`src/rtl/da_accumulator.sv`:
```
// DA FIR shift-accumulate output stage: one result per frame, y/y_valid registered one cycle after ts&filter_en.
// Single-entry output register, no backpressure upstream (overwrites set overrun); DA_ACC_SAT_EN selects clamping over wrap.
module da_accumulator #(
  parameter int WORD_WIDTH = 16,
  parameter int LUT_WIDTH  = 20,
  parameter int OUT_WIDTH  = 16,
  parameter int OUT_SHIFT  = 15
) (
  input  logic                        clk,
  input  logic                        rst,
  input  logic                        filter_en,
  input  logic                        ts,
  input  logic signed [LUT_WIDTH-1:0] lut_data,
  output logic signed [OUT_WIDTH-1:0] y,
  output logic                        y_valid,
  input  logic                        y_ready,
  output logic                        overrun,
  output logic                        drop,
  output logic                        sat,
  input  logic                        clr_flags
);

  localparam int ACC_WIDTH = LUT_WIDTH + WORD_WIDTH;
  localparam int KW        = (WORD_WIDTH > 1) ? $clog2(WORD_WIDTH) : 1;
  localparam logic [KW-1:0] K_ONE = KW'(1);

  logic [KW-1:0]                r_k;
  logic signed [ACC_WIDTH-1:0]  r_acc;
  logic                         r_active;
  logic signed [OUT_WIDTH-1:0]  r_y;
  logic                         r_y_valid;
  logic                         r_overrun;
  logic                         r_drop;

  logic signed [ACC_WIDTH-1:0]  w_l;
  logic signed [ACC_WIDTH-1:0]  w_l_shk;
  logic signed [ACC_WIDTH-1:0]  w_final;
  logic signed [ACC_WIDTH-1:0]  w_s;
  logic signed [OUT_WIDTH-1:0]  w_y_next;
  logic                         w_new;
  logic                         w_drop;

  assign w_l      = {{WORD_WIDTH{lut_data[LUT_WIDTH-1]}}, lut_data};
  assign w_l_shk  = w_l << r_k;
  // The ts slice carries the sample sign bit, so its weight is negative.
  assign w_final  = r_acc - (w_l << (WORD_WIDTH - 1));
  assign w_s      = w_final >>> OUT_SHIFT;
  assign w_new    = filter_en & ts;
  assign w_drop   = ts & ~filter_en & r_active;

`ifdef DA_ACC_SAT_EN
  localparam logic signed [ACC_WIDTH-1:0] SAT_MAX =
    {{(ACC_WIDTH-OUT_WIDTH+1){1'b0}}, {(OUT_WIDTH-1){1'b1}}};
  localparam logic signed [ACC_WIDTH-1:0] SAT_MIN = ~SAT_MAX;

  logic w_clip;
  logic r_sat;

  always_comb begin
    w_clip   = 1'b0;
    w_y_next = w_s[OUT_WIDTH-1:0];
    if (w_s > SAT_MAX) begin
      w_clip   = 1'b1;
      w_y_next = SAT_MAX[OUT_WIDTH-1:0];
    end else if (w_s < SAT_MIN) begin
      w_clip   = 1'b1;
      w_y_next = SAT_MIN[OUT_WIDTH-1:0];
    end
  end

  always_ff @(posedge clk or negedge rst) begin
    if (!rst) begin
      r_sat <= 1'b0;
    end else begin
      r_sat <= (w_new & w_clip) | (r_sat & ~clr_flags);
    end
  end

  assign sat = r_sat;
`else
  logic w_unused_hi;

  assign w_y_next    = w_s[OUT_WIDTH-1:0];
  assign w_unused_hi = ^w_s[ACC_WIDTH-1:OUT_WIDTH];
  assign sat         = 1'b0;
`endif

  always_ff @(posedge clk or negedge rst) begin
    if (!rst) begin
      r_k      <= '0;
      r_acc    <= '0;
      r_active <= 1'b0;
    end else begin
      if (ts) begin
        r_k <= '0;
      end else if (filter_en) begin
        r_k <= r_k + K_ONE;
      end

      if (ts) begin
        r_active <= 1'b0;
      end else if (filter_en) begin
        r_active <= 1'b1;
      end

      // First slice loads so no explicit clear is needed between frames.
      if (filter_en && !ts) begin
        if (r_k == '0) begin
          r_acc <= w_l;
        end else begin
          r_acc <= r_acc + w_l_shk;
        end
      end
    end
  end

  always_ff @(posedge clk or negedge rst) begin
    if (!rst) begin
      r_y       <= '0;
      r_y_valid <= 1'b0;
      r_overrun <= 1'b0;
      r_drop    <= 1'b0;
    end else begin
      if (w_new) begin
        r_y       <= w_y_next;
        r_y_valid <= 1'b1;
      end else if (r_y_valid && y_ready) begin
        r_y_valid <= 1'b0;
      end
      r_overrun <= (w_new & r_y_valid & ~y_ready) | (r_overrun & ~clr_flags);
      r_drop    <= w_drop | (r_drop & ~clr_flags);
    end
  end

  assign y       = r_y;
  assign y_valid = r_y_valid;
  assign overrun = r_overrun;
  assign drop    = r_drop;

endmodule
```
`config.mk`:
```
export PLATFORM = asap7
export DESIGN_NAME = da_accumulator
export DESIGN_NICKNAME = d
export VERILOG_FILES = /design/src/rtl/da_accumulator.sv
export SDC_FILE = /design/constraint.sdc
export NUM_CORES = 1
export LEC_CHECK = 0
export ABC_AREA = 1
export BUFFER_PORTS_ARGS = -buffer_cell BUFx2_ASAP7_75t_R
export CAP_MARGIN = 20
export CORE_MARGIN = 1.5
export CORE_UTILIZATION = 55
export CORNER = WC
export DETAILED_ROUTE_END_ITERATION = 8
export PLACE_DENSITY = 0.77
export SYNTH_ARGS = -nofsm -noshare
export SYNTH_HDL_FRONTEND = slang
export SYNTH_SLANG_ARGS = --single-unit
```
`constraint.sdc`:
```
# times in ps, capacitances in fF
create_clock -name clk -period 671 [get_ports clk]
set_clock_uncertainty 10 [all_clocks]
set_input_delay 33.55 -clock clk [delete_from_list [all_inputs] [get_ports clk]]
set_output_delay 33.55 -clock clk [all_outputs]
set_load 2 [all_outputs]
```
==> flow_metrics.env, run 1 <==
export IMPL_die_area_um2=380
export IMPL_switchingPower_w=0.000322
export IMPL_num_rows=60
export IMPL_netlist_area_um2=150
export IMPL_synth_top_area_cell="AOI21x1"
export IMPL_cp_max_fo=8
export IMPL_nets=1736
export IMPL_synthDistinctLibCells=46
export IMPL_setup_slack_ps=-48.0
export IMPL_finalHoldViolCount=0
export IMPL_place_congestion=0.670
export IMPL_final_util=0.680
export IMPL_clockRootBuffer="BUFx4"
export IMPL_power_density_nw_per_um2=3470
export IMPL_synth_cells=1352
export IMPL_synthTopCellsByCount="216 x AOI21x1, 204 x OAI21x1, 194 x INVx1, 173 x NAND2x1, 154 x NOR2x1"
export IMPL_n_antenna_cell=0
export IMPL_ant_nets=0
export IMPL_combPwrFrac=0.761
export IMPL_drv_cap=0
export IMPL_overflow=0
export IMPL_synth_warning_count=1
export IMPL_critPathLaunch="r_k[0]"
export IMPL_clkSlewWorstSetupHoldPaths_ps=53
export IMPL_numPortBuffers=44
export IMPL_via_count=13179
export IMPL_cp_buffers_inverters=5
export IMPL_drc_errors=0
export IMPL_track_usage=0.124
export IMPL_cp_slowest_cell="DFFASRHQNx1"
export IMPL_violations="setup timing"
export IMPL_internal_power_w=0.000306
export IMPL_die_w_um=19.5
export IMPL_synth_ff_type="DFFASRHQNx1"
export IMPL_tightestPinTransition_ps=205
export IMPL_drt_iter0_drc=236
export IMPL_pin_count=46
export IMPL_fillers=1386
export IMPL_grt_max_degree=43
export IMPL_min_delay_start="clr_flags"
export IMPL_startpoint_type="flip-flop"
export IMPL_grt_pass1_wl_mm=6.10
export IMPL_dp_hpwl_mm=3.29
export IMPL_ys_seq_area_frac=0.139
export IMPL_p_sw_frac=0.511
export IMPL_numCtsBuffers=5
export IMPL_crit_required_ps=724
export IMPL_p_leak_nw=1990
export IMPL_drive_gt1_frac=0.331
export IMPL_synth_seq_cells=55
export IMPL_clockPowerShare=0.066
export IMPL_vias_per_cell=7.21
export IMPL_max_vdd_ir_drop_v=0.00216
export IMPL_post_place_cells=1762
export IMPL_cts_tree="done"
export IMPL_seq_power_share=0.173
export IMPL_setup_violations=22
export IMPL_syn_avg_cell_area_um2=0.111
export IMPL_maxSlewViolCount=0
export IMPL_worstSetupPathType="flip-flop to flip-flop"
export IMPL_core_area_um2=267
export IMPL_synth_area_leaders="AOI21x1 17%, OAI21x1 16%, DFFASRHQNx1 14%, NAND2x1 10%, NOR2x1 9.0%"
export IMPL_grt_pass1_vias=11955
export IMPL_post_route_min_period_ps=719
export IMPL_cts_sinks=55
export IMPL_crit_path_frequent_cell="AOI21x1"
export IMPL_pre_cts_ws_ps=-49.8
export IMPL_initial_core_util=0.560
export IMPL_synthArstFlopShare=1.00
export IMPL_crit_path_end_kind="flip-flop"
export IMPL_hold_path_class="primary input to flip-flop"
export IMPL_dpl_cell_area_um2=172
export IMPL_design_area_um2=181
export IMPL_timing_rr_start="r_k[0]"
export IMPL_max_stage_delay_ps=110
export IMPL_worst_endpoint_arrival_ps=772
export IMPL_first_pass_iters=5
export IMPL_cts_max_path_buffers=2
export IMPL_drt_total_wl_mm=4.02
export IMPL_fin_crit_sh=1.07
export IMPL_instances_no_fill=1829
export IMPL_cpLargestDelayFamily="compound AO/OA/AOI/OAI gates"
export IMPL_outcome="finished with violations"
export IMPL_synth_most_common_cell="AOI21x1"
export IMPL_h_tree_depth=2
export IMPL_relSlewSlack=0.359
export IMPL_crit_chain="BUFx6f -> INVx8 -> BUFx12f -> NOR2x2 -> OAI21x1 -> AOI21x1 -> OAI21x1 -> AOI21x1 -> BUFx6f -> NOR2x2 -> NAND2x2 -> OAI21x1 -> AOI21x1 -> AOI21x1 -> INVx1 -> AOI21x1 -> OAI21x1 -> AOI21x1"
export IMPL_area_growth_pct=21.3
export IMPL_clk_latency_ps=93
export IMPL_rsz0062_at_grt="yes"
export IMPL_synth_top_cell_area_share=0.168
export IMPL_die_h_um=19.5
export IMPL_fmax_mhz=1390
export IMPL_avgRoutedWirePerCell_um=2.20
-- registers in the layout, indices dropped and copies added (netlist names) --
signal,flops
overrun,1
r_active,1
y_valid,1
r_k,4
r_acc,31
y,16
drop,1
-- layer usage --
layer  global-route usage  wire, um  vias to the layer above  share of wire
M1                      -         -                     5047              -
M2                  0.283      1320                     7040           0.33
M3                  0.260      2030                      976           0.51
M4                 0.0249       530                      112           0.13
M5                 0.0313       131                        2          0.033
M6                      0         0                        2              0
M7                      0         0                        -              0
-- worst min-delay path: cells and delay by family --
family / cells / cell delay (ps)
AO/OA/AOI/OAI: 1 / 30
buffers and inverters: 4 / 76
-- cells in the final DEF, fill, tap and decap left out, types with 6 or more instances in the layout --
cell	instances
BUFx2	271
OAI21x1	204
NOR3x1	19
BUFx12f	6
AO22x1	7
AO21x1	63
AND3x1	6
XOR2x2	22
NOR2x1	136
INVx1	184
OAI22x1	9
DFFASRHQNx1	55
BUFx6f	31
BUFx3	55
XNOR2x2	10
AND2x2	40
NAND2x1	153
NOR2x2	31
NAND2x2	33
TIEHIx1	55
AOI21x1	216
INVx2	16
BUFx4	6
OA21x2	22
NAND3x1	22
-- area by class of cell --
cell class              instances  area, um2  area share
clock buffers                   5      0.510     0.00281
clock inverters                 3      0.481     0.00265
inverters                     204       9.51      0.0524
multi-input cells            1020        113       0.624
flip-flops and latches         55       20.8       0.115
well taps                     120       3.50      0.0193
tie cells                      56       2.45      0.0135
repair buffers                366       31.0       0.171
-- through the flow --
stage	setup TNS [ps]	total power, W	hold WS, ps
2_1_floorplan	0	0.000447	-4.70
3_3_place_gp	-447	0.000550	65.6
3_5_place_dp	-647	0.000555	66.4
4_1_cts	-586	0.000610	0.144
5_1_grt	-1215	0.000653	1.57
6_report	-765	0.000630	5.30
-- power groups by stage --
| stage | Clock (W) | Combinational [W] | Sequential [W] |
|---|---|---|---|
| 6_report | 0.0000416 | 0.000479 | 0.000109 |
| 5_1_grt | 0.0000443 | 0.000499 | 0.000110 |
| 4_1_cts | 0.0000420 | 0.000460 | 0.000108 |
| 3_5_place_dp | 0 | 0.000445 | 0.000110 |
| 3_3_place_gp | 0 | 0.000440 | 0.000110 |
| 2_1_floorplan | 0 | 0.000342 | 0.000105 |
-- path summary, 6_finish.rpt --
check,end,slack [ps],cells past startpoint
worst max register to register,r_acc[21],-48,18
worst min-delay path,overrun,5,5
worst min register to register,y[4],72,1
max in group asynchronous,r_acc[5],583,5
worst max-delay path,r_acc[21],-48,18
min in group asynchronous,y[13],19,5
-- logic make-up after synthesis --
kind of cell,after synthesis,synth area share
AO/OA/AOI/OAI,532,0.404
AND/OR/NAND/NOR,451,0.297
buffers and inverters,275,0.119
flip-flops,55,0.139
XOR/XNOR,32,0.0343
adder cells (fa/ha/maj),5,0.00536
other,2,0.000585
-- what timing repair did --
action	CTS	global route
setup endpoints to repair	22	24
setup buffers	13	21
pin swaps	44	76
hold buffers	21	2
cloned	0	2
hold endpoints to repair	55	2
No activity file was read; power rests on OpenSTA's default activity.
==> inputs of run 2 (changes only) <==
--- a/config.mk
+++ b/config.mk
@@ -13,6 +13,7 @@
 export CORNER = WC
 export DETAILED_ROUTE_END_ITERATION = 8
 export PLACE_DENSITY = 0.77
+export RECOVER_POWER = 100
 export SYNTH_ARGS = -nofsm -noshare
 export SYNTH_HDL_FRONTEND = slang
 export SYNTH_SLANG_ARGS = --single-unit
==> run 2 against run 1 <==
Compared with the run above: the flow still finishes with violations (setup timing); non-clock buffer count did not move; fmax stayed put; first-iteration DRC count did not move; worst hold slack unchanged; worst setup slack barely moved; core utilization barely moved; die area unchanged; sequential power is essentially flat; register-to-register slack hardly changed; sequential share of layout area hardly changed; count of clock-buffer cells in the layout unchanged; clock power barely moved; critical path type unchanged; largest cell class unchanged; largest power group unchanged.
==> flow_metrics.env, run 2 (synthesis results as in run 1) <==
export IMPL_place_congestion=0.670
export IMPL_tns_ps=-766
export IMPL_hold_ws_ps=5.30
export IMPL_fillers=1386
export IMPL_drt_total_wl_mm=4.02
export IMPL_grt_pass1_vias=11955
export IMPL_pin_count=46
export IMPL_grt_most_used_layer="M2"
export IMPL_drt_iter0_drc=236
export IMPL_drc_errors=0
export IMPL_hold_path_class="primary input to flip-flop"
export IMPL_outcome="finished with violations"
export IMPL_drive_gt1_frac=0.331
export IMPL_startpoint_type="flip-flop"
export IMPL_dp_hpwl_mm=3.29
export IMPL_vias_per_cell=7.21
export IMPL_grt_max_degree=43
export IMPL_clkSlewWorstSetupHoldPaths_ps=53
export IMPL_clockRootBuffer="BUFx4"
export IMPL_cts_sinks=55
export IMPL_overflow=0
export IMPL_layout_common_cells="273 x BUFx2, 216 x AOI21x1, 204 x OAI21x1"
export IMPL_p_total_w=0.000630
export IMPL_die_area_um2=380
export IMPL_maxSlewViolCount=0
export IMPL_p_leak_nw=1990
export IMPL_cts_tree="done"
export IMPL_cp_max_fo=8
export IMPL_worstSetupPathType="flip-flop to flip-flop"
export IMPL_rsz0062_at_grt="yes"
export IMPL_core_area_um2=267
export IMPL_power_density_nw_per_um2=3470
export IMPL_fmax_mhz=1390
export IMPL_fin_crit_sh=1.07
export IMPL_nets=1736
export IMPL_tightestPinTransition_ps=303
export IMPL_layout_commonest_cell="BUFx2"
export IMPL_cts_max_path_buffers=2
export IMPL_largest_register_ffs=31
export IMPL_initial_core_util=0.560
export IMPL_crit_required_ps=724
export IMPL_max_vdd_ir_drop_v=0.00216
export IMPL_area_growth_pct=21.2
export IMPL_top_register="r_acc"
export IMPL_num_rows=60
export IMPL_post_place_cells=1762
export IMPL_m3_usage=0.260
export IMPL_worst_endpoint_arrival_ps=772
export IMPL_grtUsagem4=0.0249
export IMPL_avgRoutedWirePerCell_um=2.20
export IMPL_numPortBuffers=44
export IMPL_numCtsBuffers=5
export IMPL_grt_pass1_wl_mm=6.10
export IMPL_drv_cap=0
export IMPL_crit_path_end_kind="flip-flop"
export IMPL_die_w_um=19.5
export IMPL_holdPathStages=5
export IMPL_violations="setup timing"
export IMPL_n_antenna_cell=0
export IMPL_rr_worst_depth=18
export IMPL_via_count=13181
export IMPL_setup_slack_ps=-48.0
export IMPL_clk_latency_ps=93
export IMPL_ant_nets=0
export IMPL_first_pass_iters=5
export IMPL_h_tree_depth=2
export IMPL_finalHoldViolCount=0
export IMPL_track_usage=0.124
export IMPL_gr_usage_m2=0.283
export IMPL_relSlewSlack=0.0540
export IMPL_post_route_min_period_ps=719
export IMPL_die_h_um=19.5
export IMPL_instances_no_fill=1829
export IMPL_setup_violations=22
export IMPL_final_util=0.680
[run 2: changes by cell type in the layout (fill, tap and decap cells not counted)]
| cell | previous run | this run |
|---|---|---|
| BUFx3 | 55 | 54 |
| BUFx2 | 271 | 273 |
| BUFx6f | 31 | 30 |
[run 2: layer usage]
| metal | up-vias | wire length [um] |
|---|---|---|
| M7 | - | 0 |
| M3 | 978 | 2030 |
| M4 | 112 | 530 |
| M5 | 2 | 131 |
| M2 | 7040 | 1320 |
| M1 | 5047 | - |
| M6 | 2 | 0 |
[run 2: critical path, cell delays in order, from the launching register on]
cell and delay, ps:
DFFASRHQNx1 110, BUFx6f 50, INVx8 25, BUFx12f 32
NOR2x2 17, OAI21x1 32, AOI21x1 35, OAI21x1 43
AOI21x1 38, BUFx6f 36, NOR2x2 28, NAND2x2 29
OAI21x1 41, AOI21x1 37, AOI21x1 37, INVx1 23
AOI21x1 21, OAI21x1 18, AOI21x1 21
[run 2: per-stage QoR]
step                      instance area (um2)  worst slack [ps]
after floorplan                           152              3.29
after global placement                    172             -41.8
after detailed placement                  172             -49.8
after CTS                                 177             -34.5
after global routing                      181             -65.5
final                                     181             -48.0
[run 2: repair_timing]
action | 4_1_cts | 5_1_grt
setup buffers | 13 | 21
hold buffers | 21 | 2
pin swaps | 44 | 76
hold endpoints to repair | 55 | 2
cloned | 0 | 2
setup endpoints to repair | 22 | 24
[run 2: worst paths after layout]
| kind | startpoint | endpoint | slack, ps |
|---|---|---|---|
| setup / recovery | r_k[0] | r_acc[21] | -48 |
| hold / removal | clr_flags | overrun | 5 |
| setup reg to reg | r_k[0] | r_acc[21] | -48 |
| hold reg to reg | y[4] | y[4] | 72 |
| max in group asynchronous | rst | r_acc[5] | 494 |
| min in group asynchronous | rst | r_acc[24] | 33 |
[run 2: cell type report]
type | count | area [um2] | share of cell area
Clock inverter | 3 | 0.481 | 0.00265
Tie cell | 56 | 2.45 | 0.0135
Sequential cell | 55 | 20.8 | 0.115
Multi-Input combinational cell | 1020 | 113 | 0.624
Timing Repair Buffer | 366 | 30.9 | 0.170
Clock buffer | 5 | 0.510 | 0.00281
Tap cell | 120 | 3.50 | 0.0193
Inverter | 204 | 9.51 | 0.0524
[run 2: report_power, final]
part           internal [W]  total (W)  switching [W]
Sequential        0.0000891   0.000109      0.0000198
Combinational      0.000204   0.000479       0.000273
Clock             0.0000128  0.0000416      0.0000287
Total              0.000306   0.000630       0.000322
==> inputs of run 3 (changes only) <==
--- a/config.mk
+++ b/config.mk
@@ -8,11 +8,10 @@
 export ABC_AREA = 1
 export BUFFER_PORTS_ARGS = -buffer_cell BUFx2_ASAP7_75t_R
 export CAP_MARGIN = 20
-export CORE_MARGIN = 1.5
 export CORE_UTILIZATION = 55
 export CORNER = WC
 export DETAILED_ROUTE_END_ITERATION = 8
-export PLACE_DENSITY = 0.77
+export PLACE_DENSITY_LB_ADDON = 0.12
 export RECOVER_POWER = 100
 export SYNTH_ARGS = -nofsm -noshare
 export SYNTH_HDL_FRONTEND = slang
==> run 3 against run 2 <==
Compared with the run above: combinational power is essentially flat; largest power group unchanged; wire length down 0.40%; final cell count about the same; worst hold slack worse by 2.2 ps; sequential power barely moved; fmax is 0.65% higher; the run still ends with setup timing unresolved; cell area is 0.43% higher; critical path type unchanged.
==> flow_metrics.env, run 3 (synthesis results as in run 1) <==
export IMPL_outcome="finished with violations"
export IMPL_violations="setup timing"
export IMPL_drv_cap=0
export IMPL_clockRootBuffer="BUFx4"
export IMPL_area_growth_pct=21.8
export IMPL_core_area_um2=266
export IMPL_crit_required_ps=735
export IMPL_cts_max_path_buffers=2
export IMPL_largest_register_ffs=31
export IMPL_cts_tree="done"
export IMPL_numPortBuffers=44
export IMPL_tns_ps=-535
export IMPL_initial_core_util=0.562
export IMPL_via_count=13133
export IMPL_dp_hpwl_mm=3.34
export IMPL_internal_power_w=0.000305
export IMPL_nets=1735
export IMPL_drt_total_wl_mm=4.00
export IMPL_pin_count=46
export IMPL_numCtsBuffers=5
export IMPL_num_rows=60
export IMPL_die_h_um=18.5
export IMPL_max_vdd_ir_drop_v=0.00183
export IMPL_die_area_um2=342
export IMPL_clkSlewWorstSetupHoldPaths_ps=59
export IMPL_cts_sinks=55
export IMPL_grt_max_degree=37
export IMPL_avgRoutedWirePerCell_um=2.19
export IMPL_setup_violations=22
export IMPL_drc_errors=0
export IMPL_ant_nets=0
export IMPL_seq_power_share=0.172
export IMPL_relSlewSlack=0.0960
export IMPL_layout_common_cells="270 x BUFx2, 216 x AOI21x1, 204 x OAI21x1"
export IMPL_n_antenna_cell=0
export IMPL_layout_commonest_cell="BUFx2"
export IMPL_seqCellArea_um2=20.8
export IMPL_r2r_slack_ps=-43
export IMPL_maxSlewViolCount=0
export IMPL_die_w_um=18.5
export IMPL_hold_path_class="primary input to flip-flop"
export IMPL_h_tree_depth=2
export IMPL_overflow=0
export IMPL_setup_slack_ps=-43.4
export IMPL_top_register="r_acc"
export IMPL_power_density_nw_per_um2=3470
export IMPL_fmax_mhz=1400
export IMPL_p_sw_frac=0.514
export IMPL_startpoint_type="flip-flop"
export IMPL_instances_no_fill=1828
export IMPL_cp_max_fo=8
export IMPL_grt_pass1_vias=11707
export IMPL_combPwrFrac=0.757
export IMPL_tightestPinTransition_ps=289
export IMPL_post_route_min_period_ps=714
export IMPL_rsz0062_at_grt="yes"
export IMPL_crit_path_end_kind="flip-flop"
export IMPL_switchingPower_w=0.000324
export IMPL_first_pass_iters=3
export IMPL_vias_per_cell=7.18
export IMPL_finalHoldViolCount=0
export IMPL_place_congestion=0.632
export IMPL_pre_cts_ws_ps=-46.2
export IMPL_fin_crit_sh=1.06
export IMPL_multiInputGateArea_um2=114
export IMPL_worstSetupPathType="flip-flop to flip-flop"
export IMPL_grt_pass1_wl_mm=6.14
export IMPL_clockPowerShare=0.071
export IMPL_p_leak_nw=2000
export IMPL_fillers=1531
export IMPL_track_usage=0.141
export IMPL_drt_iter0_drc=252
export IMPL_drive_gt1_frac=0.338
export IMPL_p_total_w=0.000631
export IMPL_post_place_cells=1758
export IMPL_worst_endpoint_arrival_ps=778
export IMPL_clk_latency_ps=97
-- run 3: cell count changes in the layout (fill, tap and decap cells not counted), moves of 3 or more --
cell / delta
NAND2x2: +10
BUFx2: -3
BUFx6f: +7
NAND2x1: -10
-- run 3: layout make-up --
class,count,area share
clock buffer,5,0.00280
tap,120,0.0192
timing repair buffer,364,0.169
inverter,204,0.0523
clock inverter,3,0.00296
tie,56,0.0135
sequential,55,0.115
multi-input combinational,1020,0.625
timing repair inverter,1,0.000560
-- run 3: repair_timing --
item / in CTS / in global routing
gates cloned: 0 / 1
hold endpoints to repair: 50 / 1
setup buffers: 13 / 24
pin swaps: 38 / 68
hold buffers: 24 / 1
setup endpoints to repair: 22 / 24
-- run 3: final timing paths --
| check | start | endpoint | cells past startpoint |
|---|---|---|---|
| max | r_k[0] | r_acc[14] | 17 |
| max reg2reg | r_k[0] | r_acc[14] | 17 |
| min in group asynchronous | rst | r_acc[21] | 5 |
| max in group asynchronous | rst | y[2] | 5 |
| min | filter_en | r_active | 4 |
| min reg2reg | r_acc[8] | r_acc[8] | 1 |
-- run 3: critical path: stages, from the launching register on --
cell	delay [ps]
DFFASRHQNx1	111
BUFx6f	50
INVx8	24
BUFx3	38
NOR2x1	23
OAI21x1	35
AOI21x1	36
OAI21x1	41
AOI21x1	31
NOR2x1	37
BUFx3	40
NAND2x2	18
OAI21x1	31
BUFx3	36
AOI21x1	24
AO21x1	41
AND3x1	39
OAI21x1	22
-- run 3: power groups by stage --
stage / sequential [W] / combinational, W / clock [W]
after floorplan: 0.000105 / 0.000342 / 0
after global placement: 0.000109 / 0.000440 / 0
after detailed placement: 0.000110 / 0.000443 / 0
after CTS: 0.000108 / 0.000461 / 0.0000453
after global routing: 0.000109 / 0.000499 / 0.0000472
final: 0.000108 / 0.000478 / 0.0000447
-- run 3: routing by layer --
layer / vias to the layer above / GRT usage / routed length [um]
M4: 47 / 0.0184 / 431
M5: 0 / 0.0159 / 54
M2: 7223 / 0.344 / 1460
M3: 820 / 0.302 / 2060
M1: 5043 / - / -
M7: - / 0 / 0
M6: 0 / 0 / 0
-- run 3: stage by stage --
| step | hold slack, ps | area, um2 | utilization |
|---|---|---|---|
| floorplan | -4.70 | 152 | - |
| global placement | 63.6 | 172 | 0.647 |
| detailed placement | 62.9 | 172 | 0.647 |
| CTS | 0.408 | 178 | 0.669 |
| global route | 1.28 | 182 | 0.685 |
| finish | 3.15 | 182 | 0.685 |
